File: config.mk
export PLATFORM = asap7
export DESIGN_NAME = wb_trace_buffer
export DESIGN_NICKNAME = d
export VERILOG_FILES = /design/src/rtl/wb_trace_buffer.sv
export SDC_FILE = /design/constraint.sdc
export NUM_CORES = 1
export LEC_CHECK = 0
export ABC_AREA = 1
export BUFFER_PORTS_ARGS = -buffer_cell BUFx2_ASAP7_75t_R
export CORE_AREA = 1 1 31.3 31.5
export CORNER = BC
export CTS_BUF_LIST = BUFx4_ASAP7_75t_R
export CTS_CLUSTER_SIZE = 10
export DETAILED_ROUTE_END_ITERATION = 7
export DIE_AREA = 0 0 32.3 32.5
export GPL_TIMING_DRIVEN = 0
export PLACE_DENSITY = 0.82
export SYNTH_ARGS = -nofsm -noshare
export SYNTH_HDL_FRONTEND = slang
export SYNTH_SLANG_ARGS = --single-unit
File: constraint.sdc
# times in ps, capacitances in fF
create_clock -name clk -period 262 [get_ports clk]
set_clock_uncertainty 15 [all_clocks]
set_input_delay 13.1 -clock clk [delete_from_list [all_inputs] [get_ports clk]]
set_output_delay 13.1 -clock clk [all_outputs]
set_load 0.5 [all_outputs]
File: src/rtl/wb_trace_buffer.sv
// wb_trace_buffer: circular capture of retired WB register writes with wrap/stop-full/trigger modes
module wb_trace_buffer #(
  parameter int DATA_W = 32,
  parameter int REG_W  = 5,
  parameter int PC_W   = 8,
  parameter int DEPTH  = 16,
  parameter int CNT_W  = $clog2(DEPTH) + 1
) (
  input  logic              clk,
  input  logic              rst,
  input  logic              cap_valid,
  input  logic [PC_W-1:0]   cap_pc,
  input  logic [REG_W-1:0]  cap_reg,
  input  logic [DATA_W-1:0] cap_data,
  input  logic [1:0]        cfg_mode,
  input  logic [REG_W-1:0]  cfg_trig_reg,
  input  logic [CNT_W-1:0]  cfg_post,
  input  logic              arm,
  input  logic              stop,
  input  logic              rd_en,
  output logic              rd_valid,
  output logic [PC_W-1:0]   rd_pc,
  output logic [REG_W-1:0]  rd_reg,
  output logic [DATA_W-1:0] rd_data,
  output logic [CNT_W-1:0]  count,
  output logic [1:0]        state,
  output logic              triggered,
  output logic              overflow
);
  localparam int AW = $clog2(DEPTH);
  typedef enum logic [1:0] {S_IDLE = 2'b00, S_ARMED = 2'b01, S_POST = 2'b10, S_DONE = 2'b11} state_t;
  state_t             r_state, w_state_n;
  logic [AW-1:0]      r_wr_ptr, r_rd_ptr;
  logic [CNT_W-1:0]   r_count, r_post, w_post_n;
  logic               r_trig, w_trig_n, r_ovf;
  logic [PC_W-1:0]    r_mem_pc   [DEPTH];
  logic [REG_W-1:0]   r_mem_reg  [DEPTH];
  logic [DATA_W-1:0]  r_mem_data [DEPTH];
  logic w_cap_ok, w_full, w_m_stop, w_m_trig, w_store, w_ovw, w_pop, w_trig_hit;
  assign w_cap_ok   = cap_valid && cap_reg != '0;
  assign w_full     = r_count == CNT_W'(DEPTH);
  assign w_m_stop   = cfg_mode == 2'b01;
  assign w_m_trig   = cfg_mode == 2'b10;
  assign w_store    = !arm && w_cap_ok &&
                      (r_state == S_POST || (r_state == S_ARMED && !(w_m_stop && w_full)));
  assign w_ovw      = w_store && w_full;
  assign w_pop      = !arm && rd_en && rd_valid;
  assign w_trig_hit = w_store && r_state == S_ARMED && w_m_trig && cap_reg == cfg_trig_reg;
  // Next state, post-trigger counter and trigger flag; arm overrides everything
  always_comb begin
    w_state_n = r_state;
    w_post_n  = r_post;
    w_trig_n  = r_trig;
    if (arm) begin
      w_state_n = S_ARMED;
      w_trig_n  = 1'b0;
    end else if (r_state == S_ARMED) begin
      if (w_store && w_m_stop && r_count == CNT_W'(DEPTH - 1)) w_state_n = S_DONE;
      if (w_trig_hit) begin
        w_trig_n  = 1'b1;
        w_post_n  = cfg_post;
        w_state_n = cfg_post == '0 ? S_DONE : S_POST;
      end
      if (stop) w_state_n = S_DONE;
    end else if (r_state == S_POST) begin
      if (w_store) begin
        w_post_n  = r_post - 1'b1;
        w_state_n = r_post == CNT_W'(1) ? S_DONE : S_POST;
      end
      if (stop) w_state_n = S_DONE;
    end
  end
  // State register and trigger bookkeeping
  always_ff @(posedge clk or posedge rst) begin
    if (rst) begin
      r_state <= S_IDLE;
      r_post  <= '0;
      r_trig  <= 1'b0;
    end else begin
      r_state <= w_state_n;
      r_post  <= w_post_n;
      r_trig  <= w_trig_n;
    end
  end
  // Pointers, occupancy and overflow flag; an overwrite advances the read side and holds count
  always_ff @(posedge clk or posedge rst) begin
    if (rst) begin
      r_wr_ptr <= '0;
      r_rd_ptr <= '0;
      r_count  <= '0;
      r_ovf    <= 1'b0;
    end else if (arm) begin
      r_wr_ptr <= '0;
      r_rd_ptr <= '0;
      r_count  <= '0;
      r_ovf    <= 1'b0;
    end else begin
      if (w_store) r_wr_ptr <= r_wr_ptr + 1'b1;
      if (w_ovw || w_pop) r_rd_ptr <= r_rd_ptr + 1'b1;
      if (w_ovw) r_ovf <= 1'b1;
      if (w_store && !w_ovw) r_count <= r_count + 1'b1;
      else if (w_pop) r_count <= r_count - 1'b1;
    end
  end
  // Trace storage; contents are not cleared by reset
  always_ff @(posedge clk) begin
    if (w_store) begin
      r_mem_pc[r_wr_ptr]   <= cap_pc;
      r_mem_reg[r_wr_ptr]  <= cap_reg;
      r_mem_data[r_wr_ptr] <= cap_data;
    end
  end
  assign rd_valid  = (r_state == S_IDLE || r_state == S_DONE) && r_count != '0;
  assign rd_pc     = rd_valid ? r_mem_pc[r_rd_ptr] : '0;
  assign rd_reg    = rd_valid ? r_mem_reg[r_rd_ptr] : '0;
  assign rd_data   = rd_valid ? r_mem_data[r_rd_ptr] : '0;
  assign count     = r_count;
  assign state     = r_state;
  assign triggered = r_trig;
  assign overflow  = r_ovf;
endmodule

==> results of run 1 <==
synth_stat cells:
master / number
BUFx12f: 18
NOR3x1: 2
NAND2x1: 754
TIEHIx1: 1
INVx2: 2
DFFHQNx1: 720
INVx3: 1
AO21x1: 1009
AND3x1: 16
NAND3x1: 3
BUFx6f: 17
AND2x4: 1
NOR2x1: 20
OA21x2: 721
OAI21x1: 8
NAND2x2: 20
AND5x1: 1
BUFx3: 34
DFFASRHQNx1: 22
AO22x1: 2
AOI21x1: 56
OR3x1: 1
XOR2x2: 7
BUFx4f: 26
XNOR2x2: 9
AND2x2: 8
BUFx2: 261
NOR2x2: 4
INVx1: 39
OR4x1: 2
AND4x1: 2
how the worst max path moves through the flow:
stage	endpoint	slack (ps)	cells after the start
4_1_cts	rd_data[24]	-77	9
6_report	rd_data[31]	-89	9
3_3_place_gp	r_mem_data[14][10]	-50	10
2_1_floorplan	r_mem_reg[12][4]	-14	11
5_1_grt	rd_data[24]	-92	9
3_5_place_dp	r_mem_data[14][10]	-50	10
tightest hold or removal path: stages:
cell    delay, ps
BUFx2          11
BUFx2          13
BUFx2          13
BUFx2          12
BUFx2          12
BUFx2          14
BUFx2          18
OA21x2         18
cell usage in the layout (no fill, tap or decap):
cell and n:
AND2x2 8, AND2x4 1, AND3x1 16, AND4x1 2
AND5x1 1, AO21x1 1009, AO22x1 2, AOI21x1 56
BUFx12f 29, BUFx2 620, BUFx3 101, BUFx4 179
BUFx4f 40, BUFx6f 85, DFFASRHQNx1 22, DFFHQNx1 720
INVx1 38, INVx2 15, INVx3 6, INVx4 8
NAND2x1 631, NAND2x2 143, NAND3x1 3, NOR2x1 20
NOR2x2 4, NOR3x1 1, NOR3x2 1, OA21x2 721
OAI21x1 8, OR3x1 1, OR4x1 2, TIEHIx1 22
XNOR2x2 9, XOR2x2 7
where the power goes:
part	switching (uW)	total, uW	internal [uW]
Clock	1640	3280	1650
Combinational	2450	5190	2740
Sequential	306	5230	4920
Total	4390	13700	9310
stage by stage:
| stage | total power [uW] | hold slack, ps | setup TNS, ps | area, um2 | std cells |
|---|---|---|---|---|---|
| 3_3_place_gp | 9990 | 6.76 | -26583 | 526 | 4200 |
| 6_report | 13700 | 4.38 | -32113 | 582 | 4812 |
| 2_1_floorplan | 9120 | 3.67 | -5236 | 509 | 3808 |
| 5_1_grt | 13900 | 0.300 | -37193 | 582 | 4812 |
| 4_1_cts | 13500 | 0.112 | -32624 | 580 | 4802 |
| 3_5_place_dp | 10000 | 7.13 | -26563 | 526 | 4200 |
what timing repair did:
action                                  in CTS  in global routing
hold buffers                               394                  4
setup buffers                                4                  2
endpoints found under the setup margin     780                785
endpoints found under the hold margin      764                 10
gates resized for setup                    225                 42
pin swaps                                    7                 13
gates cloned                                 0                  4
cells by family after synthesis:
family / synth area share
other: 0.0000876
AO/OA/AOI/OAI: 0.340
XOR/XNOR: 0.00514
AND/OR/NAND/NOR: 0.150
buffers and inverters: 0.0683
flip-flops: 0.437
cell type report:
class	instances	area share
tie cells	22	0.00165
repair buffers	519	0.0658
well taps	281	0.0141
clock inverters	25	0.00298
multi-input cells	2646	0.437
plain buffers	356	0.0693
clock buffers	179	0.0314
inverters	42	0.00333
flip-flops and latches	742	0.375
layer usage:
layer,GRT usage,share of wire
M7,0,0
M6,0,0.0015
M5,0.0405,0.033
M4,0.0550,0.16
M3,0.338,0.48
M2,0.381,0.32
==> key figures, run 1 <==
STA
  • Final WS setup: -89.3 ps
  • Relative slew margins: 0.695
  • Final Hold Viols: 0
  • Setup Viol. Count Final: between 700 and 800
  • Post-route minimum period: 351 ps
  • RSZ-0062 raised after global routing: true
  • Slew Limit Fails: 0
  • Final period util: 1.34
  • Slew @ Worst Pin: slightly below 100 ps
  • Maximum clock frequency: 2850 MHz

Synthesis
  • Synth area leader: DFFHQNx1
  • Seq cells post-synth: 742
  • Post-Syn Area per Cell: between 0.1 and 0.15 um2
  • Cells after Synth: between 3000 and 4000
  • Synth Warn #: 1
  • Count of cell types in the netlist: 31
  • Post-Syn Area: around 500 um2
  • Area contributors post-synth: DFFHQNx1 42%, AO21x1 18%, OA21x2 15%
  • Area share of the largest cell type after synthesis: 0.420
  • Sequential fraction of the synthesis area: 0.437

Pwr
  • Peak supply drop: 9.03 mV
  • Power Density: 23500 nW/um2
  • Leak pwr: between 0.4 and 0.5 uW

Global routing
  • GR Overflow Total: 0
  • Pin count of the biggest net entering global routing: 23
  • Global-route wire length before repair: about 21 mm
  • Total GRT Usage: 0.167
  • Vias in the first global route: between 30000 and 40000

Final layout
  • # diodes: 0
  • Multi-input logic area: 254 um2
  • Syn-to-layout area delta: 16.6%
  • Layout Utilization: 0.637
  • FF+latch area: 218 um2
  • Fillers: approximately 4500
  • Nets: 4522
  • Max reg flops: 512
  • Share of layout cells above drive strength 1: 0.436

Critical path
  • Buf/Inv on CP: 4
  • Crit-path cells: BUFx6f -> BUFx6f -> BUFx12f -> AO21x1 -> AO21x1 -> AO21x1 -> AO21x1 -> AOI21x1 -> BUFx2
  • Crit-path leading delay family: compound AO/OA/AOI/OAI gates
  • Max incr delay on CP: 56 ps
  • FF-to-FF setup slack: -55 ps
  • Slowest-stage cell, CP: DFFASRHQNx1
  • Worst Reg2Reg Path Length in Cells: 12
  • Critical path class: reg2out
  • Startpoint types: flop
  • WP data required: 234 ps
  • RR Endpoint: r_mem_data[12][13]
  • Critical path peak fanout: 10
  • Crit path top cell by count: AO21x1
  • Worst reg2reg path startpoint: count[0]
  • Worst Setup SP: r_rd_ptr[0]
  • Critical Path AT: between 300 and 400 ps
  • Nature of the critical path endpoint: primary output

CTS
  • Latest clock arrival within the worst-skew pair: 91 ps
  • Htree depth: 4
  • Root Buffer: BUFx4
  • Number of CTS-inserted buffers: 130
  • Clock buffer depth: 3
  • Clock sink count: between 700 and 800
  • CTS tree: done
  • Worst-path clk slew: 14 ps

Outcome
  • Failing checks: setup timing
  • Status: complete, but fails checks

Detailed routing
  • Final ANT Viol Nets: 0
  • WL final: 15.0 mm
  • Average routed wire per standard cell: 3.11 um
  • Via count: between 40000 and 50000
  • M3 WL: ~7.2 mm
  • Avg Vias per Cell: 8.32
  • M2 WL: 4.79 mm
  • WL M4: 2.46 mm
  • Residual DRC: 0
  • DRT iter0 DRCs: just under 800
  • Drt first pass iters: 4

Floorplanning
  • Core region area: 914 um2
  • Initial Util: 0.546
  • Die Height: 32.5 um
  • Chip width: 32.3 um
  • Die area: approximately 1000 um2
  • Top-level port count: approximately 120
  • Std cell rows: between 100 and 150

Hold path
  • WHS Endpoint: r_mem_data[15][9]
  • HP Class: in2reg
  • HP Start: cap_data[9]
  • Worst hold stages: 8

Place
  • Routability congestion estimate: 0.642
  • DP HPWL: 9.89 mm
  • PortBufs: 111
  • Dpl ws: -49.9 ps

Flow run
  • Max-Cap Viols: 0
No activity file was read; power rests on OpenSTA's default activity.
==> inputs of run 2 (changes only) <==
CELL_PAD_IN_SITES_DETAIL_PLACEMENT = 0   (was unset)
CELL_PAD_IN_SITES_GLOBAL_PLACEMENT = 1   (was unset)
CORE_AREA = 1 1 33.7 33.9   (was 1 1 31.3 31.5)
DIE_AREA = 0 0 34.7 34.9   (was 0 0 32.3 32.5)
PLACE_DENSITY = 0.86   (was 0.82)
==> run 2 against run 1 <==
  * The flow still finishes with violations (setup timing)
  * Global-route usage decreased by 1.7 points
  * Maximum frequency increased by 2.9%
  * Worst setup slack improved by 9.9 ps
==> key figures, run 2 (synthesis results as in run 1) <==
Global routing
  • Global-route wire length before repair: around 22 mm
  • Total GRT Usage: 0.149
  • Pin count of the biggest net entering global routing: 23
  • GR Overflow Total: 0
  • Vias in the first global route: about 34000

Floorplanning
  • Initial Util: 0.468
  • Chip width: approximately 35 um
  • Die Height: about 35 um
  • Top-level port count: ~120
  • Core region area: 1070 um2
  • Std cell rows: 121
  • Die area: 1210 um2

Final layout
  • Most common cell after layout, fill and taps aside: AO21x1
  • Most frequent cells in the layout: 1007 x AO21x1, 721 x OA21x2, 720 x DFFHQNx1, 602 x BUFx2, 598 x NAND2x1
  • Fillers: approximately 5500
  • FF+latch area: approximately 220 um2
  • Final cell count without fillers: ~4900
  • # diodes: 0
  • Nets: approximately 4600
  • Multi-input logic area: about 260 um2
  • Finished Cell Area: 598 um2
  • Share of layout cells above drive strength 1: 0.455
  • Syn-to-layout area delta: 19.7%
  • Max reg flops: slightly above 500

CTS
  • Number of CTS-inserted buffers: 133
  • Worst-path clk slew: 14 ps
  • Root Buffer: BUFx4
  • Latest clock arrival within the worst-skew pair: ~90 ps
  • Clock buffer depth: 3
  • CTS tree: done
  • Htree depth: 4
  • Clock sink count: about 740

Critical path
  • Nature of the critical path endpoint: primary output
  • RR Endpoint: r_mem_data[1][6]
  • Startpoint types: flop
  • Critical path peak fanout: 10
  • Critical Path AT: approximately 310 ps
  • Worst reg2reg path startpoint: count[0]
  • FF-to-FF setup slack: -48 ps
  • Worst Reg2Reg Path Length in Cells: 13
  • Critical path class: reg2out
  • WP data required: around 230 ps

Place
  • PortBufs: between 100 and 150
  • Cell count after placement: between 4000 and 5000
  • Routability congestion estimate: 0.608
  • Post-DP Area: 526 um2
  • DP HPWL: 10.4 mm

STA
  • Setup Viol. Count Final: around 770
  • Relative slew margins: 0.631
  • Slew Limit Fails: 0
  • Final period util: 1.30
  • Slew @ Worst Pin: 118 ps
  • Setup TNS: -25468 ps
  • Final WS setup: -79.5 ps
  • Maximum clock frequency: 2930 MHz
  • Post-route minimum period: 341 ps
  • Final Hold Viols: 0
  • RSZ-0062 raised after global routing: true

Detailed routing
  • Via count: 40306
  • Average routed wire per standard cell: 3.19 um
  • WL final: approximately 16 mm
  • Residual DRC: 0
  • Avg Vias per Cell: between 8 and 9
  • Drt first pass iters: 6
  • Final ANT Viol Nets: 0
  • DRT iter0 DRCs: ~710

Hold path
  • HP Class: in2reg
  • WHS Endpoint: r_mem_data[3][5]
  • HP Start: cap_data[5]
  • Worst hold stages: 8

Pwr
  • Switch Pwr: 4460 uW
  • Logic pwr share: 0.381
  • Sw Share: 0.318
  • Leak pwr: 0.442 uW
  • Total Power: 14000 uW
  • Clk pwr share: 0.247
  • Internal power: 9560 uW
  • Power Density: 23500 nW/um2
  • Peak supply drop: around 9.4 mV
  • Seq pwr share: 0.372

Outcome
  • Failing checks: setup timing
  • Status: complete, but fails checks

Flow run
  • Max-Cap Viols: 0
-- run 2: changes by cell type in the layout (fill, tap and decap cells not counted), sizes merged --
cell,change
INV,+2
BUF,+82
-- run 2: repair_timing --
| item | 4_1_cts | 5_1_grt |
|---|---|---|
| pin swaps | 19 | 20 |
| hold buffers | 399 | 1 |
| gates cloned | 2 | 24 |
| setup buffers | 8 | 42 |
| endpoints found under the hold margin | 764 | 1 |
| gates resized for setup | 249 | 158 |
| endpoints found under the setup margin | 777 | 780 |
-- run 2: cell type report --
class | instances | area share
Multi-Input combinational cell | 2646 | 0.429
Tie cell | 22 | 0.00161
Timing Repair Buffer | 586 | 0.0804
Inverter | 42 | 0.00332
Clock buffer | 196 | 0.0335
Clock inverter | 27 | 0.00303
Sequential cell | 742 | 0.365
Tap cell | 303 | 0.0148
Buffer | 354 | 0.0693
-- run 2: how the worst max path moves through the flow --
| stage | start | endpoint | slack, ps | cells past startpoint |
|---|---|---|---|---|
| final | r_rd_ptr[1] | rd_reg[0] | -79 | 9 |
| after floorplan | count[0] | r_mem_reg[12][4] | -14 | 11 |
| after CTS | r_rd_ptr[1] | rd_reg[4] | -77 | 9 |
| after global routing | r_rd_ptr[0] | rd_data[27] | -88 | 9 |
| after global placement | count[0] | r_mem_data[12][12] | -51 | 11 |
| after detailed placement | state[0] | r_mem_data[14][10] | -52 | 10 |
-- run 2: stage by stage --
stage / util / worst slack, ps / hold WS [ps]
after floorplan: - / -13.8 / 3.67
after global placement: 0.493 / -50.6 / 6.78
after detailed placement: 0.493 / -52.0 / 7.19
after CTS: 0.547 / -77.3 / 0.704
after global routing: 0.560 / -88.1 / 0.590
final: 0.560 / -79.5 / 4.77
-- run 2: worst max-delay path: stages (launching register included) --
cell         delay (ps)
DFFASRHQNx1          53
BUFx6f               24
BUFx12f              18
BUFx12f              17
AO21x1               17
AO21x1               16
AO21x1               18
AO21x1               20
AOI21x1              11
BUFx3                14
-- run 2: routing by layer --
metal,up-vias,global-route usage,wire [um],part of all wire
M7,-,0,11,0.00070
M6,4,0.000307,13,0.00083
M5,14,0.0299,377,0.024
M4,336,0.0393,2010,0.13
M3,3150,0.301,7560,0.48
M2,22465,0.359,5730,0.36
M1,14337,-,-,-
-- run 2: power groups by stage --
stage	sequential, uW	combinational (uW)	clock (uW)
after floorplan	5340	3780	0
after global placement	5360	4670	0
after detailed placement	5360	4690	0
after CTS	5220	5110	3430
after global routing	5230	5450	3600
final	5220	5340	3470
==> inputs of run 3 (changes only) <==
ABC_AREA = unset   (was 1)
CORE_AREA = 1 1 34.5 34.7   (was 1 1 33.7 33.9)
DIE_AREA = 0 0 35.5 35.7   (was 0 0 34.7 34.9)
PLACE_DENSITY = 0.85   (was 0.86)
==> run 3 against run 2 <==
  * Highest routed layer unchanged
  * Cell count grew 5.5%
  * Register-to-register slack is essentially flat
  * The flow still finishes with violations (setup timing)
  * Via count up 2.9%
  * Worst setup slack lost 8.9 ps
  * Final area fell by 1.3%
  * Area after synthesis increased by 2.6%
  * Flip-flop and latch count unchanged
  * Sequential power increased by 1%
  * Critical path type unchanged
==> key figures, run 3 <==
Synthesis
  • Top cells by count, synth: 720 x DFFHQNx1, 679 x NOR2x1, 591 x AO21x1
  • Post-Syn Area: 512 um2
  • Sequential fraction of the synthesis area: 0.426
  • Area contributors post-synth: DFFHQNx1 41%, NOR2x1 12%, AO21x1 10%
  • Seq cells post-synth: 742
  • Cells after Synth: 4117
  • Count of cell types in the netlist: 35
  • XOR/XNOR Fraction of Synth Area: 0.00410
  • Adder-Cell Fraction of Synth Area: 0.000256
  • Largest family of logic cells by synthesized area: simple AND/OR/NAND/NOR gates
  • Synth Warn #: 1
  • Synth Flop Type: DFFHQNx1
  • Leading cell type by number of instances after synthesis: DFFHQNx1
  • FFs w/ async S/R, synth: 0.0296
  • Simple-gate share of the synthesized area: 0.243
  • Compound-Gate Fraction of Synth Area: 0.229
  • Post-Syn Area per Cell: about 0.12 um2
  • Synth area leader: DFFHQNx1
  • Area share of the largest cell type after synthesis: 0.410

Detailed routing
  • Drt first pass iters: 6
  • DRT iter0 DRCs: 980
  • Via count: 41490
  • WL final: 16.3 mm
  • Avg Vias per Cell: roughly 8
  • Average routed wire per standard cell: 3.15 um
  • Final ANT Viol Nets: 0
  • Residual DRC: 0

Critical path
  • Crit-path cells: BUFx12f -> BUFx6f -> BUFx6f -> OA211x2 -> OR3x1 -> AND3x1 -> OA21x2 -> BUFx2
  • Critical Path AT: 322 ps
  • WP data required: approximately 230 ps
  • Buf/Inv on CP: 4
  • Slowest-stage cell, CP: DFFASRHQNx1
  • Crit-path leading delay family: buffers and inverters
  • Nature of the critical path endpoint: primary output
  • Crit path top cell by count: BUFx6f
  • FF-to-FF setup slack: -49 ps
  • Startpoint types: flop
  • Critical path peak fanout: 11
  • Max incr delay on CP: 53 ps
  • Critical path class: reg2out

Floorplanning
  • Top-level port count: 118
  • Core region area: 1120 um2
  • Die area: 1270 um2
  • Std cell rows: 124
  • Initial Util: 0.458
  • Die Height: 35.7 um
  • Chip width: 35.5 um

Pwr
  • Peak supply drop: around 6.0 mV
  • Total Power: 11800 uW
  • Power Density: ~20000 nW/um2
  • Leak pwr: 0.416 uW

Final layout
  • Syn-to-layout area delta: 15.2%
  • Final cell count without fillers: 5188
  • Layout Utilization: 0.527
  • Max reg flops: 512
  • Share of layout cells above drive strength 1: 0.353
  • Most frequent cells in the layout: 720 x DFFHQNx1, 674 x NOR2x1, 660 x BUFx2, 591 x AO21x1, 387 x INVx1
  • Nets: 4850
  • # diodes: 0
  • Most common cell after layout, fill and taps aside: DFFHQNx1

Place
  • PortBufs: 111
  • Cell count after placement: 4560
  • Routability congestion estimate: 0.619
  • DP HPWL: roughly 11 mm

STA
  • Setup Viol. Count Final: 768
  • Fin Hold WS: 7.81 ps
  • Maximum clock frequency: between 2000 and 3000 MHz
  • Relative slew margins: 0.694
  • Slew @ Worst Pin: slightly below 100 ps
  • Slew Limit Fails: 0
  • Final Hold Viols: 0
  • Post-route minimum period: 350 ps
  • Final period util: 1.34
  • RSZ-0062 raised after global routing: true
  • Final WS setup: -88.4 ps

CTS
  • Clock buffer depth: 3
  • CTS tree: done
  • Number of CTS-inserted buffers: 133
  • Worst-path clk slew: 14 ps
  • Root Buffer: BUFx4
  • Htree depth: 4
  • Latest clock arrival within the worst-skew pair: 92 ps
  • Clock sink count: 742

Outcome
  • Failing checks: setup timing
  • Status: complete, but fails checks

Global routing
  • Global-route wire length before repair: 22.7 mm
  • Pin count of the biggest net entering global routing: 23
  • Total GRT Usage: 0.151
  • GR Overflow Total: 0
  • Vias in the first global route: around 36000

Flow run
  • Max-Cap Viols: 0

Hold path
  • HP Class: in2reg
==> run 3: final timing paths <==
check / from / end / cells after the start
setup / recovery: r_rd_ptr[0] / rd_data[3] / 8
hold / removal: cap_data[31] / r_mem_data[2][31] / 8
setup reg to reg: state[0] / r_mem_data[8][17] / 10
hold reg to reg: r_mem_pc[7][4] / r_mem_pc[7][4] / 2
max in group asynchronous: rst / r_wr_ptr[2] / 10
min in group asynchronous: rst / count[1] / 10
==> run 3: power breakdown <==
part	switching, uW	internal (uW)	leakage (uW)
clock network	1660	1780	0.0158
logic	1460	1650	0.303
registers	334	4940	0.0970
==> run 3: cells by family after synthesis <==
family / count (synthesis)
simple gates: 1417
flops: 742
other cells: 1
xor+xnor: 13
compound gates: 1175
fa+ha+maj: 1
buf+inv: 768
==> run 3: timing repair <==
action                                  CTS  global route
hold buffers                            401             0
setup buffers                             2             0
resized for setup                       267            44
cloned                                    1             0
pin swaps                                 2             0
endpoints found under the setup margin  770           771
endpoints found under the hold margin   764             0
==> run 3: worst min-delay path: stages <==
cell,delay (ps)
BUFx2,11
BUFx2,12
BUFx2,12
BUFx2,13
BUFx2,13
BUFx2,15
BUFx2,19
AO21x1,18
==> run 3: final cells by class <==
class                   count  area [um2]
clock buffers             194        19.8
multi-input cells        2606         244
well taps                 311        9.07
fillers                  5878         529
flip-flops and latches    742         218
plain buffers             378        40.8
tie cells                  22       0.962
inverters                 389        17.0
repair buffers            515        37.8
clock inverters            31        1.87
==> run 3: layer usage <==
metal	vias to the layer above	track usage	wire (um)	share of wire
M1	14930	-	-	-
M2	22510	0.346	5670	0.35
M3	3648	0.306	7770	0.48
M4	379	0.0533	2420	0.15
M5	21	0.0293	413	0.025
M6	2	0.000147	37	0.0023
M7	-	0.000657	8	0.00049
==> run 3: metrics by stage <==
stage               worst slack [ps]  instance area (um2)  setup TNS, ps
floorplan                      -6.35                  514          -1080
global placement               -43.7                  531         -23590
detailed placement             -44.4                  531         -24033
CTS                            -84.5                  589         -24244
global route                   -99.1                  590         -28474
finish                         -88.4                  590         -26187
